### src/rtl/mem_port_arbiter_pkg.sv
// Shared types for mem_port_arbiter: FSM states, grant owner, memory access sizes
// and the conflict-resolution helper.
package mem_port_arbiter_pkg;

  typedef enum logic [1:0] {
    IDLE   = 2'd0,
    BUSY_I = 2'd1,
    BUSY_D = 2'd2
  } arb_state_e;

  typedef enum logic {
    GNT_I = 1'b0,
    GNT_D = 1'b1
  } grant_e;

  // Same encoding readDataExtend uses for memSize.
  typedef enum logic [1:0] {
    MEM_SIZE_BYTE = 2'b00,
    MEM_SIZE_HALF = 2'b01,
    MEM_SIZE_WORD = 2'b10
  } mem_size_e;

  typedef struct packed {
    logic gnt_i;
    logic gnt_d;
  } grant_t;

  // On conflict data wins unless it also won last time, so fetch cannot starve.
  function automatic grant_t arb_pick(input logic   if_elig,
                                      input logic   d_elig,
                                      input grant_e last_grant);
    grant_t g;
    g.gnt_i = if_elig & (~d_elig | (last_grant == GNT_D));
    g.gnt_d = d_elig  & (~if_elig | (last_grant == GNT_I));
    return g;
  endfunction

endpackage

### src/rtl/mem_port_arbiter_timeout.sv
// mem_timeout_ctr: per-transaction wait counter with a sticky timeout error flag.
// Only instantiated when MEMARB_TIMEOUT_EN is defined.
module mem_timeout_ctr #(
  parameter int unsigned TIMEOUT_CYCLES = 64
) (
  input  logic clk,
  input  logic reset_x,
  input  logic i_clr,
  input  logic i_busy,
  input  logic i_ack,
  output logic o_timeout,
  output logic o_err
);

  localparam int unsigned CNT_W = (TIMEOUT_CYCLES > 1) ? $clog2(TIMEOUT_CYCLES) : 1;
  localparam logic [CNT_W-1:0] CNT_LAST = CNT_W'(TIMEOUT_CYCLES - 1);

  logic [CNT_W-1:0] cnt_q, cnt_d;
  logic             err_q, err_d;

  // Fires in the TIMEOUT_CYCLES-th busy cycle that sees no ack.
  assign o_timeout = i_busy & ~i_ack & (cnt_q == CNT_LAST);
  assign o_err     = err_q;

  always_comb begin
    cnt_d = cnt_q;
    err_d = err_q | o_timeout;
    if (i_clr | o_timeout) begin
      cnt_d = '0;
    end else if (i_busy & ~i_ack) begin
      cnt_d = cnt_q + CNT_W'(1);
    end
  end

  always_ff @(posedge clk or negedge reset_x) begin
    if (!reset_x) begin
      cnt_q <= '0;
      err_q <= 1'b0;
    end else begin
      cnt_q <= cnt_d;
      err_q <= err_d;
    end
  end

endmodule

### src/rtl/mem_port_arbiter.sv
// Arbitrates one single-ported memory between instruction fetch and data access.
// Define MEMARB_TIMEOUT_EN to add the ack timeout counter and sticky o_err.
module mem_port_arbiter
  import mem_port_arbiter_pkg::*;
#(
  parameter int unsigned ADDR_W         = 32,
  parameter int unsigned DATA_W         = 32,
  parameter int unsigned TIMEOUT_CYCLES = 64
) (
  input  logic              clk,
  input  logic              reset_x,
  input  logic              i_if_req,
  input  logic [ADDR_W-1:0] i_if_addr,
  output logic [DATA_W-1:0] o_if_rdata,
  output logic              o_if_ready,
  output logic              o_if_stall,
  input  logic              i_d_req,
  input  logic              i_d_we,
  input  logic [1:0]        i_d_size,
  input  logic [ADDR_W-1:0] i_d_addr,
  input  logic [DATA_W-1:0] i_d_wdata,
  output logic [DATA_W-1:0] o_d_rdata,
  output logic              o_d_ready,
  output logic              o_d_stall,
  output logic              o_m_req,
  output logic              o_m_we,
  output logic [1:0]        o_m_size,
  output logic [ADDR_W-1:0] o_m_addr,
  output logic [DATA_W-1:0] o_m_wdata,
  input  logic [DATA_W-1:0] i_m_rdata,
  input  logic              i_m_ack,
  output logic              o_err
);

  arb_state_e        state_q, state_d;
  grant_e            last_grant_q, last_grant_d;
  logic              m_req_q, m_req_d;
  logic              m_we_q, m_we_d;
  logic [1:0]        m_size_q, m_size_d;
  logic [ADDR_W-1:0] m_addr_q, m_addr_d;
  logic [DATA_W-1:0] m_wdata_q, m_wdata_d;

  logic              busy;
  logic              ack;
  logic              timeout;
  logic              done;
  logic              can_arb;
  logic              if_elig;
  logic              d_elig;
  logic              if_hit;
  grant_t            gnt;
  logic [DATA_W-1:0] rdata;

  assign busy = (state_q != IDLE);
  assign ack  = busy & i_m_ack;
  assign done = ack | timeout;

  // A redirected PC no longer matches the latched address: complete silently.
  assign if_hit     = i_if_req & (i_if_addr == m_addr_q);
  assign o_if_ready = (state_q == BUSY_I) & done & if_hit;
  assign o_d_ready  = (state_q == BUSY_D) & done & i_d_req;
  assign o_if_stall = i_if_req & ~o_if_ready;
  assign o_d_stall  = i_d_req & ~o_d_ready;

  assign rdata      = timeout ? '0 : i_m_rdata;
  assign o_if_rdata = rdata;
  assign o_d_rdata  = rdata;

  assign o_m_req   = m_req_q;
  assign o_m_we    = m_we_q;
  assign o_m_size  = m_size_q;
  assign o_m_addr  = m_addr_q;
  assign o_m_wdata = m_wdata_q;

  always_comb begin
    state_d      = state_q;
    last_grant_d = last_grant_q;
    m_req_d      = m_req_q;
    m_we_d       = m_we_q;
    m_size_d     = m_size_q;
    m_addr_d     = m_addr_q;
    m_wdata_d    = m_wdata_q;

    // The completing owner sits out its ack cycle; the other side may chain in.
    can_arb = (state_q == IDLE) | ack;
    if_elig = i_if_req & can_arb & (state_q != BUSY_I);
    d_elig  = i_d_req  & can_arb & (state_q != BUSY_D);
    gnt     = arb_pick(if_elig, d_elig, last_grant_q);

    if (gnt.gnt_i) begin
      state_d      = BUSY_I;
      last_grant_d = GNT_I;
      m_req_d      = 1'b1;
      m_we_d       = 1'b0;
      m_size_d     = MEM_SIZE_WORD;
      m_addr_d     = i_if_addr;
      m_wdata_d    = '0;
    end else if (gnt.gnt_d) begin
      state_d      = BUSY_D;
      last_grant_d = GNT_D;
      m_req_d      = 1'b1;
      m_we_d       = i_d_we;
      m_size_d     = i_d_size;
      m_addr_d     = i_d_addr;
      m_wdata_d    = i_d_wdata;
    end else if (done) begin
      state_d = IDLE;
      m_req_d = 1'b0;
    end
  end

  always_ff @(posedge clk or negedge reset_x) begin
    if (!reset_x) begin
      state_q      <= IDLE;
      last_grant_q <= GNT_D;
      m_req_q      <= 1'b0;
      m_we_q       <= 1'b0;
      m_size_q     <= '0;
      m_addr_q     <= '0;
      m_wdata_q    <= '0;
    end else begin
      state_q      <= state_d;
      last_grant_q <= last_grant_d;
      m_req_q      <= m_req_d;
      m_we_q       <= m_we_d;
      m_size_q     <= m_size_d;
      m_addr_q     <= m_addr_d;
      m_wdata_q    <= m_wdata_d;
    end
  end

`ifdef MEMARB_TIMEOUT_EN
  mem_timeout_ctr #(
    .TIMEOUT_CYCLES(TIMEOUT_CYCLES)
  ) u_timeout (
    .clk      (clk),
    .reset_x  (reset_x),
    .i_clr    (gnt.gnt_i | gnt.gnt_d),
    .i_busy   (busy),
    .i_ack    (ack),
    .o_timeout(timeout),
    .o_err    (o_err)
  );
`else
  assign timeout = 1'b0;
  assign o_err   = 1'b0;
`endif

endmodule

### config.mk
export PLATFORM = ihp-sg13g2
export DESIGN_NAME = mem_port_arbiter
export DESIGN_NICKNAME = d
export VERILOG_FILES = /design/src/rtl/mem_port_arbiter_pkg.sv /design/src/rtl/mem_port_arbiter_timeout.sv /design/src/rtl/mem_port_arbiter.sv
export SDC_FILE = /design/constraint.sdc
export NUM_CORES = 1
export LEC_CHECK = 0
export BUFFER_PORTS_ARGS = -buffer_cell sg13g2_buf_2
export CORE_AREA = 20 20 115 212
export CTS_CLUSTER_DIAMETER = 200
export CTS_CLUSTER_SIZE = 4
export DETAILED_ROUTE_END_ITERATION = 16
export DIE_AREA = 0 0 135 232
export PLACE_DENSITY_LB_ADDON = 0.1
export SYNTH_ARGS = -nofsm -noshare
export SYNTH_HDL_FRONTEND = slang
export SYNTH_SLANG_ARGS = --single-unit
### constraint.sdc
create_clock -name clk -period 1.6 [get_ports clk]
set_clock_uncertainty 0.2 [all_clocks]
set_input_delay 0 -clock clk [delete_from_list [all_inputs] [get_ports clk]]
set_output_delay 0 -clock clk [all_outputs]
set_load 0.05 [all_outputs]
### ihp-sg13g2_excerpts/config.mk
# Excerpt of ihp-sg13g2/config.mk
# A value set with ?= is a default, which the design's own settings replace.
export DONT_USE_CELLS += \
sg13g2_lgcp_1 \
sg13g2_sighold \
sg13g2_slgcp_1 \
sg13g2_dfrbp_2
export CORE_MARGIN ?= 17.5
export PLACE_DENSITY ?= 0.65
export MIN_ROUTING_LAYER    ?= Metal2
export MAX_ROUTING_LAYER    ?= Metal5
### ihp-sg13g2_excerpts/tech.lef
# Excerpt of ihp-sg13g2/lef/sg13g2_tech.lef
LAYER Metal2
  TYPE ROUTING ;
  DIRECTION VERTICAL ;
  PITCH 0.48 ;
  WIDTH 0.20 ;
END Metal2
LAYER Metal3
  TYPE ROUTING ;
  DIRECTION HORIZONTAL ;
  PITCH 0.42 ;
  WIDTH 0.20 ;
END Metal3
LAYER Metal4
  TYPE ROUTING ;
  DIRECTION VERTICAL ;
  PITCH 0.48 ;
  WIDTH 0.20 ;
END Metal4
LAYER Metal5
  TYPE ROUTING ;
  DIRECTION HORIZONTAL ;
  PITCH 0.42 ;
  WIDTH 0.20 ;
END Metal5
# Excerpt of ihp-sg13g2/lef/sg13g2_stdcell.lef
SITE CoreSite
  CLASS CORE ;
  SIZE 0.48 BY 3.78 ;
END CoreSite
### ihp-sg13g2_excerpts/setRC.tcl
# Excerpt of ihp-sg13g2/setRC.tcl
# kohm/um and pF/um, for estimates until the routed wires are extracted.
set_layer_rc -layer Metal2 -resistance 2.53519E-03 -capacitance 1.69121E-04
set_layer_rc -layer Metal3 -resistance 1.54329E-03 -capacitance 1.82832E-04
set_layer_rc -layer Metal4 -resistance 6.31424E-04 -capacitance 1.66454E-04
set_layer_rc -layer Metal5 -resistance 6.84051E-04 -capacitance 8.57431E-05
set_wire_rc -signal -resistance 2.07259E-03 -capacitance 1.73072E-04
set_wire_rc -clock -resistance 2.48603E-03 -capacitance 1.44812E-04
### ihp-sg13g2_excerpts/cells.lib
/* Parts of the Liberty data used for synthesis and timing (excerpt, values as in the source).
   Cells: for some kinds of gate, the type with the most instances after synthesis (run 1). Some
   cells of the worst setup path after synthesis (run 1) are included. Delay tables are given for
   some arcs of that path. Further tables are examples, with their first few index points only.
   Everything else is left out. */
/* ihp-sg13g2/lib/sg13g2_stdcell_typ_1p20V_25C.lib */
library (sg13g2_stdcell_typ_1p20V_25C) {
  delay_model : table_lookup;
  capacitive_load_unit (1,pf);
  leakage_power_unit : "1pW";
  time_unit : "1ns";
  voltage_unit : "1V";
  nom_temperature : 25;
  nom_voltage : 1.2;
  operating_conditions (sg13g2_stdcell_typ_1p20V_25C) {
    process : 1;
    temperature : 25;
    voltage : 1.2;
  }
  power_lut_template (POWER_7x7ds1) {
    variable_1 : input_transition_time;
    variable_2 : total_output_net_capacitance;
  }
  lu_table_template (TIMING_DELAY_7x7ds1) {
    variable_1 : input_net_transition;
    variable_2 : total_output_net_capacitance;
  }
  power_lut_template (passive_POWER_7x1ds1) {
    variable_1 : input_transition_time;
  }
  cell (sg13g2_buf_1) {
    area : 7.2576;
    cell_leakage_power : 110.317;
    pin (X) {
      direction : "output";
      function : "A";
      internal_power () {
        related_pin : "A";
        rise_power (POWER_7x7ds1) {
          index_1 ("0.0186, 0.0966, 0.174");
          index_2 ("0.001, 0.0234");
          values ( \
            "0.00571442, 0.00612442", \
            "0.00544305, 0.00577911", \
            "0.00548104, 0.00572757" \
          );
        }
      }
    }
    pin (A) {
      direction : "input";
      capacitance : 0.00226339;
    }
  }
  cell (sg13g2_dfrbpq_1) {
    area : 48.9888;
    cell_leakage_power : 510.516;
    pin (Q) {
      direction : "output";
      function : "IQ";
      timing () {
        related_pin : "CLK";
        timing_sense : non_unate;
        timing_type : rising_edge;
        cell_rise (TIMING_DELAY_7x7ds1) {
          index_1 ("0.0186, 0.0966, 0.174, 0.3294, 0.6408, 1.263, 2.5074");
          index_2 ("0.001, 0.0234, 0.039, 0.0648, 0.108, 0.18, 0.3");
          values ( \
            "0.156312, 0.221556, 0.264872, 0.336742, 0.456284, 0.655461, 0.98727", \
            "0.193883, 0.259702, 0.303134, 0.374646, 0.494267, 0.693571, 1.02603", \
            "0.219552, 0.28525, 0.328671, 0.400172, 0.519756, 0.718981, 1.05283", \
            "0.258003, 0.323679, 0.367198, 0.438686, 0.558207, 0.75734, 1.0894", \
            "0.313349, 0.378983, 0.422406, 0.494019, 0.613563, 0.812697, 1.14462", \
            "0.389671, 0.455303, 0.498808, 0.570266, 0.689911, 0.889149, 1.22102", \
            "0.492522, 0.55849, 0.601935, 0.673454, 0.793027, 0.992345, 1.32417" \
          );
        }
      }
    }
    pin (CLK) {
      direction : "input";
      capacitance : 0.00276968;
      internal_power () {
        rise_power (passive_POWER_7x1ds1) {
          index_1 ("0.0186, 0.0966, 0.174");
          values ( \
            "0.0110468, 0.0106605, 0.0106869" \
          );
        }
      }
    }
    pin (D) {
      direction : "input";
      capacitance : 0.00141962;
    }
    pin (RESET_B) {
      direction : "input";
      capacitance : 0.00508666;
    }
    ff (IQ,IQN) {
      clear : "RESET_B'";
      clocked_on : "CLK";
      next_state : "D";
    }
  }
  cell (sg13g2_inv_1) {
    area : 5.4432;
    cell_leakage_power : 63.0032;
    pin (Y) {
      direction : "output";
      function : "!(A)";
    }
    pin (A) {
      direction : "input";
      capacitance : 0.00286745;
    }
  }
  cell (sg13g2_nand2_1) {
    area : 7.2576;
    cell_leakage_power : 81.2456;
    pin (Y) {
      direction : "output";
      function : "!(A*B)";
    }
    pin (A) {
      direction : "input";
      capacitance : 0.00288593;
    }
    pin (B) {
      direction : "input";
      capacitance : 0.00297812;
    }
  }
  cell (sg13g2_nand4_1) {
    area : 10.8864;
    pin (Y) {
      direction : "output";
      function : "!(A*B*C*D)";
      timing () {
        related_pin : "D";
        timing_sense : negative_unate;
        timing_type : combinational;
        cell_fall (TIMING_DELAY_7x7ds1) {
          index_1 ("0.0186, 0.0966, 0.174, 0.3294, 0.6408, 1.263, 2.5074");
          index_2 ("0.001, 0.0234, 0.039, 0.0648, 0.108, 0.18, 0.3");
          values ( \
            "0.0829563, 0.26089, 0.383439, 0.585524, 0.924268, 1.4886, 2.429", \
            "0.108794, 0.289985, 0.412895, 0.615797, 0.954387, 1.51909, 2.45905", \
            "0.1265, 0.313436, 0.436884, 0.639755, 0.978807, 1.54337, 2.48389", \
            "0.15249, 0.354015, 0.480567, 0.684932, 1.02435, 1.58912, 2.53059", \
            "0.187634, 0.422377, 0.557601, 0.77073, 1.11463, 1.68012, 2.62139", \
            "0.228723, 0.531543, 0.685669, 0.918641, 1.28188, 1.86062, 2.80524", \
            "0.284925, 0.693449, 0.885356, 1.15815, 1.56272, 2.18255, 3.1595" \
          );
        }
      }
    }
    pin (A) {
      direction : "input";
      capacitance : 0.00287103;
    }
    pin (B) {
      direction : "input";
      capacitance : 0.00301034;
    }
    pin (C) {
      direction : "input";
      capacitance : 0.00302907;
    }
    pin (D) {
      direction : "input";
      capacitance : 0.00299934;
    }
  }
  cell (sg13g2_nor4_1) {
    area : 10.8864;
    pin (Y) {
      direction : "output";
      function : "!(A+B+C+D)";
      timing () {
        related_pin : "A";
        timing_sense : negative_unate;
        timing_type : combinational;
        cell_rise (TIMING_DELAY_7x7ds1) {
          index_1 ("0.0186, 0.0966, 0.174, 0.3294, 0.6408, 1.263, 2.5074");
          index_2 ("0.001, 0.0234, 0.039, 0.0648, 0.108, 0.18, 0.3");
          values ( \
            "0.11587, 0.382602, 0.56597, 0.868755, 1.37557, 2.22015, 3.62772", \
            "0.141161, 0.408673, 0.592505, 0.895954, 1.40331, 2.24826, 3.6561", \
            "0.158012, 0.427982, 0.612178, 0.915749, 1.42368, 2.26837, 3.67606", \
            "0.18102, 0.462158, 0.646941, 0.950795, 1.46273, 2.30383, 3.71338", \
            "0.208862, 0.519243, 0.710474, 1.01744, 1.52613, 2.37165, 3.78028", \
            "0.236476, 0.607658, 0.814623, 1.13724, 1.65633, 2.50466, 3.91235", \
            "0.267911, 0.735866, 0.97832, 1.33281, 1.88841, 2.76148, 4.1777" \
          );
        }
      }
    }
    pin (A) {
      direction : "input";
      capacitance : 0.00298675;
    }
    pin (B) {
      direction : "input";
      capacitance : 0.003003;
    }
    pin (C) {
      direction : "input";
      capacitance : 0.00297233;
    }
    pin (D) {
      direction : "input";
      capacitance : 0.00283259;
    }
  }
  cell (sg13g2_o21ai_1) {
    area : 9.072;
    cell_leakage_power : 126.64;
    pin (Y) {
      direction : "output";
      function : "!((A1+A2)*B1)";
    }
    pin (A1) {
      direction : "input";
      capacitance : 0.00337155;
    }
    pin (A2) {
      direction : "input";
      capacitance : 0.0033406;
    }
    pin (B1) {
      direction : "input";
      capacitance : 0.00320963;
    }
  }
}
# Yosys cells after proc, flatten, opt, wreduce, memory -nomap -nowiden
# Cells that the tools add are included.
dict set report op_classes {
  bitwise 22
  eq_ne 5
  reduce_logical 4
  mux 16
}
# cell count
set op_table {}
lappend op_table {{2-to-1 mux 32 bit} 4}
lappend op_table {{equality test 32 bit} 1}
lappend op_table {{AND 1 bit} 14}
lappend op_table {{2-to-1 mux 2 bit} 5}
lappend op_table {{2-to-1 mux 1 bit} 7}
lappend op_table {{NOT 1 bit} 5}
lappend op_table {{nonzero test 2 bit} 2}
lappend op_table {{OR 1 bit} 3}
lappend op_table {{nonzero test 3 bit} 1}
lappend op_table {{equality test 2 x 1 -> 1 bit (second input constant)} 1}
lappend op_table {{equality test 2 bit (second input constant)} 1}
lappend op_table {{logical NOT 2 bit} 1}
lappend op_table {{!= test 2 x 1 -> 1 bit (second input constant)} 1}
lappend op_table {{!= test 2 bit (second input constant)} 1}
dict set report word_totals {
  out_inout_bits 137
  wordCells 54
  in_bits 136
  register_bits 71
}

# Longest topological paths before layout
# Gate-level depths: netlist (run 1).
dict set report logic_depth {
  depth_word 10
  ltp_mapped 8
  ltp_nobuf 5
}

# Least setup slack after synthesis (run 1)
# OpenSTA, ideal clock, no wires.
dict set report synth_path {
  path_kind {register -> output}
  start {register m_addr_q[16] (netlist: o_m_addr[16])}
  end {output o_if_stall}
  required_time_ps 1400
  path_slack_ps -276
  arrival_time_ps 1676
  path_stages_with_launch 6
  path_buffers 0
  cell_sequence {dfrbpq_1 -> xor2_1 -> nor4_1 -> nand4_1 -> nor3_1 -> nor2_1}
}
dict set report synth_via {
  elab_chain_len 5
}
# element line
set synth_rtl {}
lappend synth_rtl {{start, declared} mem_port_arbiter.sv:40} ;# logic [ADDR_W-1:0] m_addr_q, m_addr_d;
lappend synth_rtl {{start signal, assigned} mem_port_arbiter.sv:127} ;# m_addr_q <= m_addr_d;
lappend synth_rtl {{equality test 32 bit} mem_port_arbiter.sv:59} ;# assign if_hit = i_if_req & (i_if_addr == m_addr_q);
lappend synth_rtl {{AND 1 bit} mem_port_arbiter.sv:59}
lappend synth_rtl {{AND 1 bit} mem_port_arbiter.sv:60} ;# assign o_if_ready = (state_q == BUSY_I) & done & if_hit;
lappend synth_rtl {{net o_if_ready} mem_port_arbiter.sv:15} ;# output logic o_if_ready,
lappend synth_rtl {{NOT 1 bit} mem_port_arbiter.sv:62} ;# assign o_if_stall = i_if_req & ~o_if_ready;
lappend synth_rtl {{AND 1 bit} mem_port_arbiter.sv:62}
lappend synth_rtl {{end, declared} mem_port_arbiter.sv:16} ;# output logic o_if_stall,
# The timed path passes the listed nets, and every way through them passes these cells.

# Worst setup path in the final report (run 1)
dict set report layout_path {
  start {register m_addr_q[18] (netlist: o_m_addr[18])}
  end {output o_if_stall}
}
dict set report layout_via {
  elab_chain_len 5
}
# element line
set layout_rtl {}
lappend layout_rtl {{equality test 32 bit} mem_port_arbiter.sv:59}
lappend layout_rtl {{AND 1 bit} mem_port_arbiter.sv:59}
lappend layout_rtl {{AND 1 bit} mem_port_arbiter.sv:60}
lappend layout_rtl {{NOT 1 bit} mem_port_arbiter.sv:62}
lappend layout_rtl {{AND 1 bit} mem_port_arbiter.sv:62}
# Every way passes these cells.

# Use of the excerpt's cells after synthesis (run 1)
# cell count area_um2
set synth_cells_by_type {}
lappend synth_cells_by_type {buf_1 72 522.5}
lappend synth_cells_by_type {dfrbpq_1 71 3478.2}
lappend synth_cells_by_type {nand2_1 40 290.3}
lappend synth_cells_by_type {inv_1 39 212.3}
lappend synth_cells_by_type {o21ai_1 38 344.7}
lappend synth_cells_by_type {nor4_1 8 87.1}
lappend synth_cells_by_type {nand4_1 2 21.8}
lappend synth_cells_by_type {{other types (17)} 156 2106.4}
lappend synth_cells_by_type {total 426 7063.3}

# Cell delays on the worst setup path before layout (run 1)
# OpenSTA, ideal clock, no wires.
dict set report synth_launch {
  path_kind {register -> output}
  launch_clk_at_ns 0.0000
}
# cell arc edges input_transition_ns output_load_pF cell_delay_ns t_out_ns
set synth_arcs {}
lappend synth_arcs {dfrbpq_1 CLK->Q rise->rise 0.0000 0.0579 0.3085 0.3085}
lappend synth_arcs {xor2_1 B->X rise->fall 0.2415 0.0030 0.1104 0.4190}
lappend synth_arcs {nor4_1 A->Y fall->rise 0.0763 0.0031 0.1599 0.5789}
lappend synth_arcs {nand4_1 D->Y rise->fall 0.1205 0.0030 0.1308 0.7097}
lappend synth_arcs {nor3_1 B->Y fall->rise 0.0862 0.0530 0.5546 1.2644}
lappend synth_arcs {nor2_1 B->Y rise->fall 0.6800 0.0500 0.4112 1.6756}
dict set report synth_path_end {
  arrival_time_ns 1.6756
  required_time_ns 1.4000
  path_slack_ns -0.2756
}

==> results.toml, run 1 <==
[run_status]
status = "complete, but fails checks"
violations = "fanout limit"

[route]
wl_mm = 21.4
ant_nets = 0
route.detailed.drc = 0
vias = 3789
drtIter0Drc = 169
first_pass_iters = 4
via_per_inst = 5.23
wire_per_inst_um = 29.5

[sta]
drv_fanout = 1
max_freq_mhz = 659
worst_pin_slew_ps = 456
maxSlewViolCount = 0
rsz0062_at_grt = "yes"
hold_viol_final = 0
period_needed_ps = 1520
setup_violations = 0
period_share = 0.948
holdWs_ps = 57.5
setup_ws_ps = 83.3
maxSlewHeadroom = 0.818

[layout]
drive_gt1_frac = 0.302
layout.nets = 853
design_area_mm2 = 0.0115
fin_cells = 724
final_cell_mix = "buf_2, dlygate4sd3_1, dfrbpq_1, inv_1, nand2_1"
diodes = 0
area_growth_pct = 62.4
final_common_cell = "buf_2"

[global_routing]
antenna_found_initial = 0
grt_pass1_vias = 4033
overflow = 0
grt_usage = 0.0920
grt_max_degree = 17
grt_pass1_wl_mm = 30.8

[power]
p_per_area_mw_per_mm2 = 866
worst_ir_drop_vdd_mv = 9.56
p_leak_nw = 525

[yosys]
syn_avg_cell_area_um2 = 16.6
synth_nets = 562
syn-cell-area_mm2 = 0.00706
synth_ff_type = "dfrbpq_1"
postSynthCellCount = 426
ys_types = 24
synth-warning-count = 1
seq_area_frac_synth = 0.492
synth-seq-cells = 71

[critical_path]
critPathArrivalTime_ps = 1320
setup.worst_path.start_class = "flip-flop"
end_kind = "output port"
worstPathRequired_ps = 1400
setup.worst_path.class = "reg -> out"
cp_max_fo = 3

[placement]
place_congestion = 0.557
pre_cts_slack_ps = 92.4
io_buffers = 175
place_area_mm2 = 0.00837
dp.cells = 561
dpl.hpwl_mm = 14.7

[die]
fp.dieH_um = 232
start_util = 0.395
die_w_um = 135
core-area_mm2 = 0.0179
die_area_mm2 = 0.0313
num_io_pins = 273
taps = 0
rows = 50

[cts]
ctsLongestPathBuffers = 2
htreeDepth = 4
clk_latency_ps = 290
path_clk_slew_ps = 30
cts_tree = "built"
clock-sinks = 71
cts_made_buffers = 17
root_buffer = "buf_8"

[run]
cap_violations = 0

[min_path]
hold_path.class = "in -> reg"
[synth_stat cells (2+ instances only)]
| cell type | count | share of area |
|---|---|---|
| buf_1 | 72 | 0.074 |
| dfrbpq_1 | 71 | 0.49 |
| nand2_1 | 40 | 0.041 |
| inv_1 | 39 | 0.030 |
| o21ai_1 | 38 | 0.049 |
| a21o_1 | 33 | 0.059 |
| and2_1 | 32 | 0.041 |
| mux2_1 | 32 | 0.082 |
| xor2_1 | 29 | 0.060 |
| nor4_1 | 8 | 0.012 |
| buf_8 | 7 | 0.023 |
| buf_2 | 4 | 0.0051 |
| a22oi_1 | 3 | 0.0046 |
| nor2_1 | 3 | 0.0031 |
| xnor2_1 | 3 | 0.0062 |
| a21oi_1 | 2 | 0.0026 |
| nand4_1 | 2 | 0.0031 |
| nor3_1 | 2 | 0.0026 |
[per-layer routing]
metal	wire length (um)	GRT usage	up-vias
Metal2	11300	0.234	1733
Metal4	620	0.00308	0
Metal3	9510	0.140	96
Metal1	-	-	1960
Metal5	0	0	-
[logic make-up after synthesis]
kind of cell    Yosys count  synth area share
buf+inv                 122             0.133
xor+xnor                 32            0.0658
flops                    71             0.492
mux                      32            0.0822
other cells               1           0.00103
simple gates             91             0.109
compound gates           77             0.117
[critical path: stages, from the launching register on]
cell	delay, ps
dfrbpq_2	190
xor2_1	150
nor4_2	180
nand4_1	200
nor3_2	140
nor2_1	60
buf_4	110
[power breakdown]
part           total (W)  switching (W)  internal (W)
clock network    0.00212       0.000612       0.00151
logic            0.00401        0.00246       0.00155
registers        0.00380       0.000333       0.00346
total            0.00993        0.00340       0.00652
[per-stage QoR]
stage	utilization	power [W]	setup TNS, ps
global placement	0.468	0.00738	0
CTS	0.624	0.00995	0
detailed placement	0.468	0.00742	0
global route	0.642	0.0104	-23.8
floorplan	-	0.00642	0
finish	0.642	0.00993	0
[worst paths after layout]
kind / cells after the start / from / slack, ps / end
worst max-delay path: 6 / o_m_addr[18] / 80 / o_if_stall
worst min-delay path: 4 / i_d_wdata[7] / 60 / o_m_wdata[7]
worst max register to register: 8 / state_q[0] / 110 / o_m_addr[10]
worst min register to register: 2 / o_m_wdata[2] / 80 / o_m_wdata[2]
max in group asynchronous: 4 / reset_x / 620 / o_m_addr[15]
min in group asynchronous: 2 / reset_x / 130 / o_m_addr[9]
[repair_timing]
item / 4_1_cts / 5_1_grt
resized for setup: 5 / 5
setup buffers: 0 / 1
endpoints found under the setup margin: 2 / 13
hold buffers: 118 / 18
pin swaps: 0 / 8
hold endpoints to repair: 145 / 18
[state kept, by name, indices dropped and copies added, names as in the netlist]
signal and count:
last_grant_q 1, o_m_addr 32, o_m_we 1, o_m_wdata 32
o_m_req 1, state_q 2, o_m_size 2
[layout make-up]
type / instances / area [um^2]
clock buffer: 17 / 749
clock inverter: 9 / 49.0
fill: 848 / 6400
inverter: 39 / 212
multi-input combinational: 232 / 2700
sequential: 71 / 3480
tie: 1 / 7.26
timing repair buffer: 355 / 4270
Power figures use the tool's default switching activity.
==> run 2, diff against run 1 <==
Settings changed: HOLD_SLACK_MARGIN from default to 0.12, PLACE_DENSITY_LB_ADDON 0.1 to 0.12.
==> results.toml, run 2 (synthesized netlist as in run 1, its figures left out) <==
[critical_path]
setup.worst_path.start_class = "flip-flop"
crit_chain = "or2_2 -> a22oi_1 -> o21ai_1 -> buf_4 -> buf_4 -> mux2_1 -> a21o_1"
path_buf_inv = 2
end_kind = "flip-flop"
worstPathRequired_ps = 1580
rrSetupSlack_ps = 50
r2r-end = "o_m_addr[0]"
cpMaxStageDelayCell = "dfrbpq_1"
crit_family = "buffers and inverters"
critPathArrivalTime_ps = 1520
crit_start = "state_q[0]"
reg2reg_depth = 7
reg2reg_from = "state_q[0]"
critical-path-max-stage-delay_ps = 240
crit_top_cell = "buf_4"
cp_max_fo = 8
setup.worst_path.class = "reg -> reg"

[placement]
pre_cts_slack_ps = 33.8
dpl.hpwl_mm = 15.1
place_area_mm2 = 0.00836
io_buffers = 175
place_congestion = 0.558
dp.cells = 565

[route]
vias = 4252
drtIter0Drc = 214
ant_nets = 0
via_per_inst = 5.41
wire_per_inst_um = 31.4
wl_mm = 24.7
route.detailed.drc = 0
first_pass_iters = 4

[layout]
layout.nets = 915
drive_gt1_frac = 0.281
fin_util = 0.693
area_growth_pct = 75.2
design_area_mm2 = 0.0124
fin_cells = 786
final_common_cell = "dlygate4sd3_1"
diodes = 0
final_cell_mix = "dlygate4sd3_1, buf_2, dfrbpq_1, inv_1, nand2_1"

[min_path]
min_from = "o_m_wdata[27]"
hold_path.class = "reg -> reg"
hold-path-endpoint = "o_m_wdata[27]"
holdPathStages = 2

[die]
fp.dieH_um = 232
num_io_pins = 273
die_area_mm2 = 0.0313
rows = 50
taps = 0
core-area_mm2 = 0.0179
start_util = 0.395
die_w_um = 135

[sta]
period_share = 0.966
maxSlewHeadroom = 0.819
setup_violations = 0
period_needed_ps = 1550
setup_ws_ps = 54.8
hold_viol_final = 0
worst_pin_slew_ps = 454
rsz0062_at_grt = "yes"
drv_fanout = 1
max_freq_mhz = 647
maxSlewViolCount = 0

[cts]
ctsLongestPathBuffers = 2
cts_tree = "built"
root_buffer = "buf_8"
htreeDepth = 4
clk_latency_ps = 290
cts_made_buffers = 17
path_clk_slew_ps = 30
clock-sinks = 71

[run_status]
violations = "fanout limit"
status = "complete, but fails checks"

[global_routing]
grt_usage = 0.0900
antenna_found_initial = 0
grt_pass1_vias = 4108
grt_pass1_wl_mm = 30.1
grt_max_degree = 17
overflow = 0

[power]
worst_ir_drop_vdd_mv = 7.20
p_per_area_mw_per_mm2 = 829
p_leak_nw = 492

[run]
cap_violations = 0
[run 2: cell types whose count changed in the layout (fill, tap and decap cells not counted), sizes merged]
| cell | delta |
|---|---|
| dlygate4sd3 | +53 |
| buf | +9 |
[run 2: worst min-delay path, cell delays in order (launching register included)]
cell      delay (ps)
dfrbpq_1         170
nand2_1           30
o21ai_1           40
[run 2: area by class of cell]
class	count	area, um^2
multi-input cells	232	2710
tie cells	1	7.26
repair buffers	417	5170
inverters	39	212
flip-flops and latches	71	3480
fillers	765	5490
clock inverters	9	49.0
clock buffers	17	749
[run 2: worst max-delay path by stage]
stage,cells after the start,slack (ps),end
after global placement,7,110,o_m_addr[14]
final,7,50,o_m_addr[0]
after CTS,5,10,o_if_ready
after detailed placement,8,30,o_m_wdata[6]
after floorplan,5,30,o_if_stall
after global routing,5,-40,o_if_ready
[run 2: stage by stage]
stage / total power, W / setup TNS, ps / hold slack, ps
after floorplan: 0.00642 / 0 / -126
after global placement: 0.00735 / 0 / -200
after detailed placement: 0.00741 / 0 / -200
after CTS: 0.00984 / 0 / -200
after global routing: 0.0107 / -67.5 / 110
final: 0.0103 / 0 / 84.0
[run 2: timing repair]
action | 4_1_cts | 5_1_grt
setup endpoints to repair | 2 | 48
pin swaps | 3 | 7
gates resized for setup | 4 | 10
hold buffers | 119 | 70
setup buffers | 0 | 6
endpoints found under the hold margin | 172 | 92
[run 2: layer usage]
| metal | wire [um] | global-route usage |
|---|---|---|
| Metal5 | 0 | 0 |
| Metal4 | 841 | 0.00675 |
| Metal3 | 11000 | 0.136 |
| Metal2 | 12800 | 0.227 |
[run 2: power by group]
group	switching [W]	internal, W
registers	0.000348	0.00346
clock network	0.000634	0.00151
logic	0.00256	0.00175
==> run 3, diff against run 2 <==
Settings changed: RECOVER_POWER from default to 100, SKIP_CTS_REPAIR_TIMING from default to 1.
==> results.toml, run 3 (synthesized netlist as in run 1, its figures left out) <==
[run_status]
status = "complete, but fails checks"
violations = "hold timing, fanout limit"

[sta]
maxSlewHeadroom = 0.817
setup_ws_ps = 20.1
setup_violations = 0
hold_viol_final = 76
drv_fanout = 1
period_share = 0.987
max_freq_mhz = 633
worst_pin_slew_ps = 459
holdWs_ps = -200
period_needed_ps = 1580
maxSlewViolCount = 0
rsz0062_at_grt = "yes"

[critical_path]
end_kind = "flip-flop"
reg2reg_depth = 7
cpMaxStageDelayCell = "dfrbpq_1"
critical-path-max-stage-delay_ps = 230
critPathArrivalTime_ps = 1560
path_buf_inv = 2
setup.worst_path.class = "reg -> reg"
worstPathRequired_ps = 1580
crit_family = "compound AO/OA/AOI/OAI gates"
crit_start = "state_q[0]"
rrSetupSlack_ps = 20
crit_path_end = "o_m_addr[0]"
cp_max_fo = 8
reg2reg_from = "state_q[0]"
crit_chain = "or2_2 -> a22oi_1 -> o21ai_1 -> buf_4 -> buf_4 -> mux2_1 -> a21o_1"
setup.worst_path.start_class = "flip-flop"
crit_top_cell = "buf_4"
r2r-end = "o_m_addr[0]"
cp_num_cells = 7

[placement]
place_area_mm2 = 0.00836
dpl.hpwl_mm = 15.1
place_congestion = 0.558
pre_cts_slack_ps = 33.8
io_buffers = 175

[layout]
design_area_mm2 = 0.0111
drive_gt1_frac = 0.206
fin_util = 0.618
area_growth_pct = 56.5
final_cell_mix = "dlygate4sd3_1, buf_2, buf_1, dfrbpq_1, inv_1"
layout.nets = 841
diodes = 0
final_common_cell = "dlygate4sd3_1"

[cts]
ctsLongestPathBuffers = 2
root_buffer = "buf_8"
cts_made_buffers = 17
path_clk_slew_ps = 30
cts_tree = "built"
htreeDepth = 4
clk_latency_ps = 290
clock-sinks = 71

[die]
taps = 0
die_w_um = 135
fp.dieH_um = 232
core-area_mm2 = 0.0179
start_util = 0.395
num_io_pins = 273
rows = 50
die_area_mm2 = 0.0313

[route]
vias = 3782
wire_per_inst_um = 29.0
drtIter0Drc = 208
via_per_inst = 5.31
ant_nets = 0
wl_mm = 20.7
route.detailed.drc = 0
first_pass_iters = 4

[power]
netSwitchingFraction = 0.344
switchingPower_w = 0.00332
combPwrFrac = 0.386
p_int_w = 0.00634
p_leak_nw = 530
p_per_area_mw_per_mm2 = 875
seqPwrFrac = 0.393
p_clk_frac = 0.221
worst_ir_drop_vdd_mv = 9.80
p_total_w = 0.00967

[run]
cap_violations = 0

[global_routing]
antenna_found_initial = 0
overflow = 0
grt_pass1_wl_mm = 26.6
grt_max_degree = 17
grt_pass1_vias = 3533
grt_usage = 0.0804

[min_path]
hold_path.class = "in -> out"
## run 3: changes by cell type in the layout (fill, tap and decap cells not counted), sizes merged
cell | before | now
dlygate4sd3 | 189 | 119
buf | 245 | 241
## run 3: final cells by class
cell class / count / area, um^2
inverters: 39 / 212
fillers: 912 / 6820
clock buffers: 17 / 749
tie cells: 1 / 7.26
repair buffers: 343 / 3860
flip-flops and latches: 71 / 3480
multi-input cells: 232 / 2690
clock inverters: 9 / 49.0
## run 3: worst reg2reg max path, stage delays in order (launching register included)
cell and delay, ps:
dfrbpq_1 230, or2_2 150, a22oi_1 70, o21ai_1 170, buf_4 190, buf_4 150, mux2_1 180, a21o_1 110
## run 3: power groups by stage
| stage | sequential [W] | combinational, W | clock [W] |
|---|---|---|---|
| finish | 0.00379 | 0.00373 | 0.00214 |
| global route | 0.00387 | 0.00399 | 0.00224 |
| CTS | 0.00381 | 0.00360 | 0.00217 |
| detailed placement | 0.00382 | 0.00359 | 0 |
| global placement | 0.00380 | 0.00355 | 0 |
| floorplan | 0.00488 | 0.00154 | 0 |
## run 3: worst min-delay path by stage
stage / start / to / depth (start not counted)
2_1_floorplan: i_m_ack / state_q[0] / 1
3_5_place_dp: i_m_rdata[23] / o_d_rdata[23] / 0
3_3_place_gp: i_m_rdata[23] / o_d_rdata[23] / 0
5_1_grt: i_m_rdata[4] / o_if_rdata[4] / 0
6_report: i_m_rdata[29] / o_if_rdata[29] / 0
4_1_cts: i_d_wdata[0] / o_m_wdata[0] / 3
## run 3: metal layers
metal	part of all wire	vias up	track usage	routed length, um
Metal1	-	1940	-	-
Metal5	0.00034	-	0	7
Metal3	0.45	128	0.123	9290
Metal4	0.029	2	0.00381	600
Metal2	0.52	1712	0.203	10800
## run 3: through the flow
stage | TNS [ps] | cells
floorplan | 0 | 426
CTS | -227 | 591
global placement | 0 | 565
finish | 0 | 712
global route | -270 | 712
detailed placement | 0 | 565
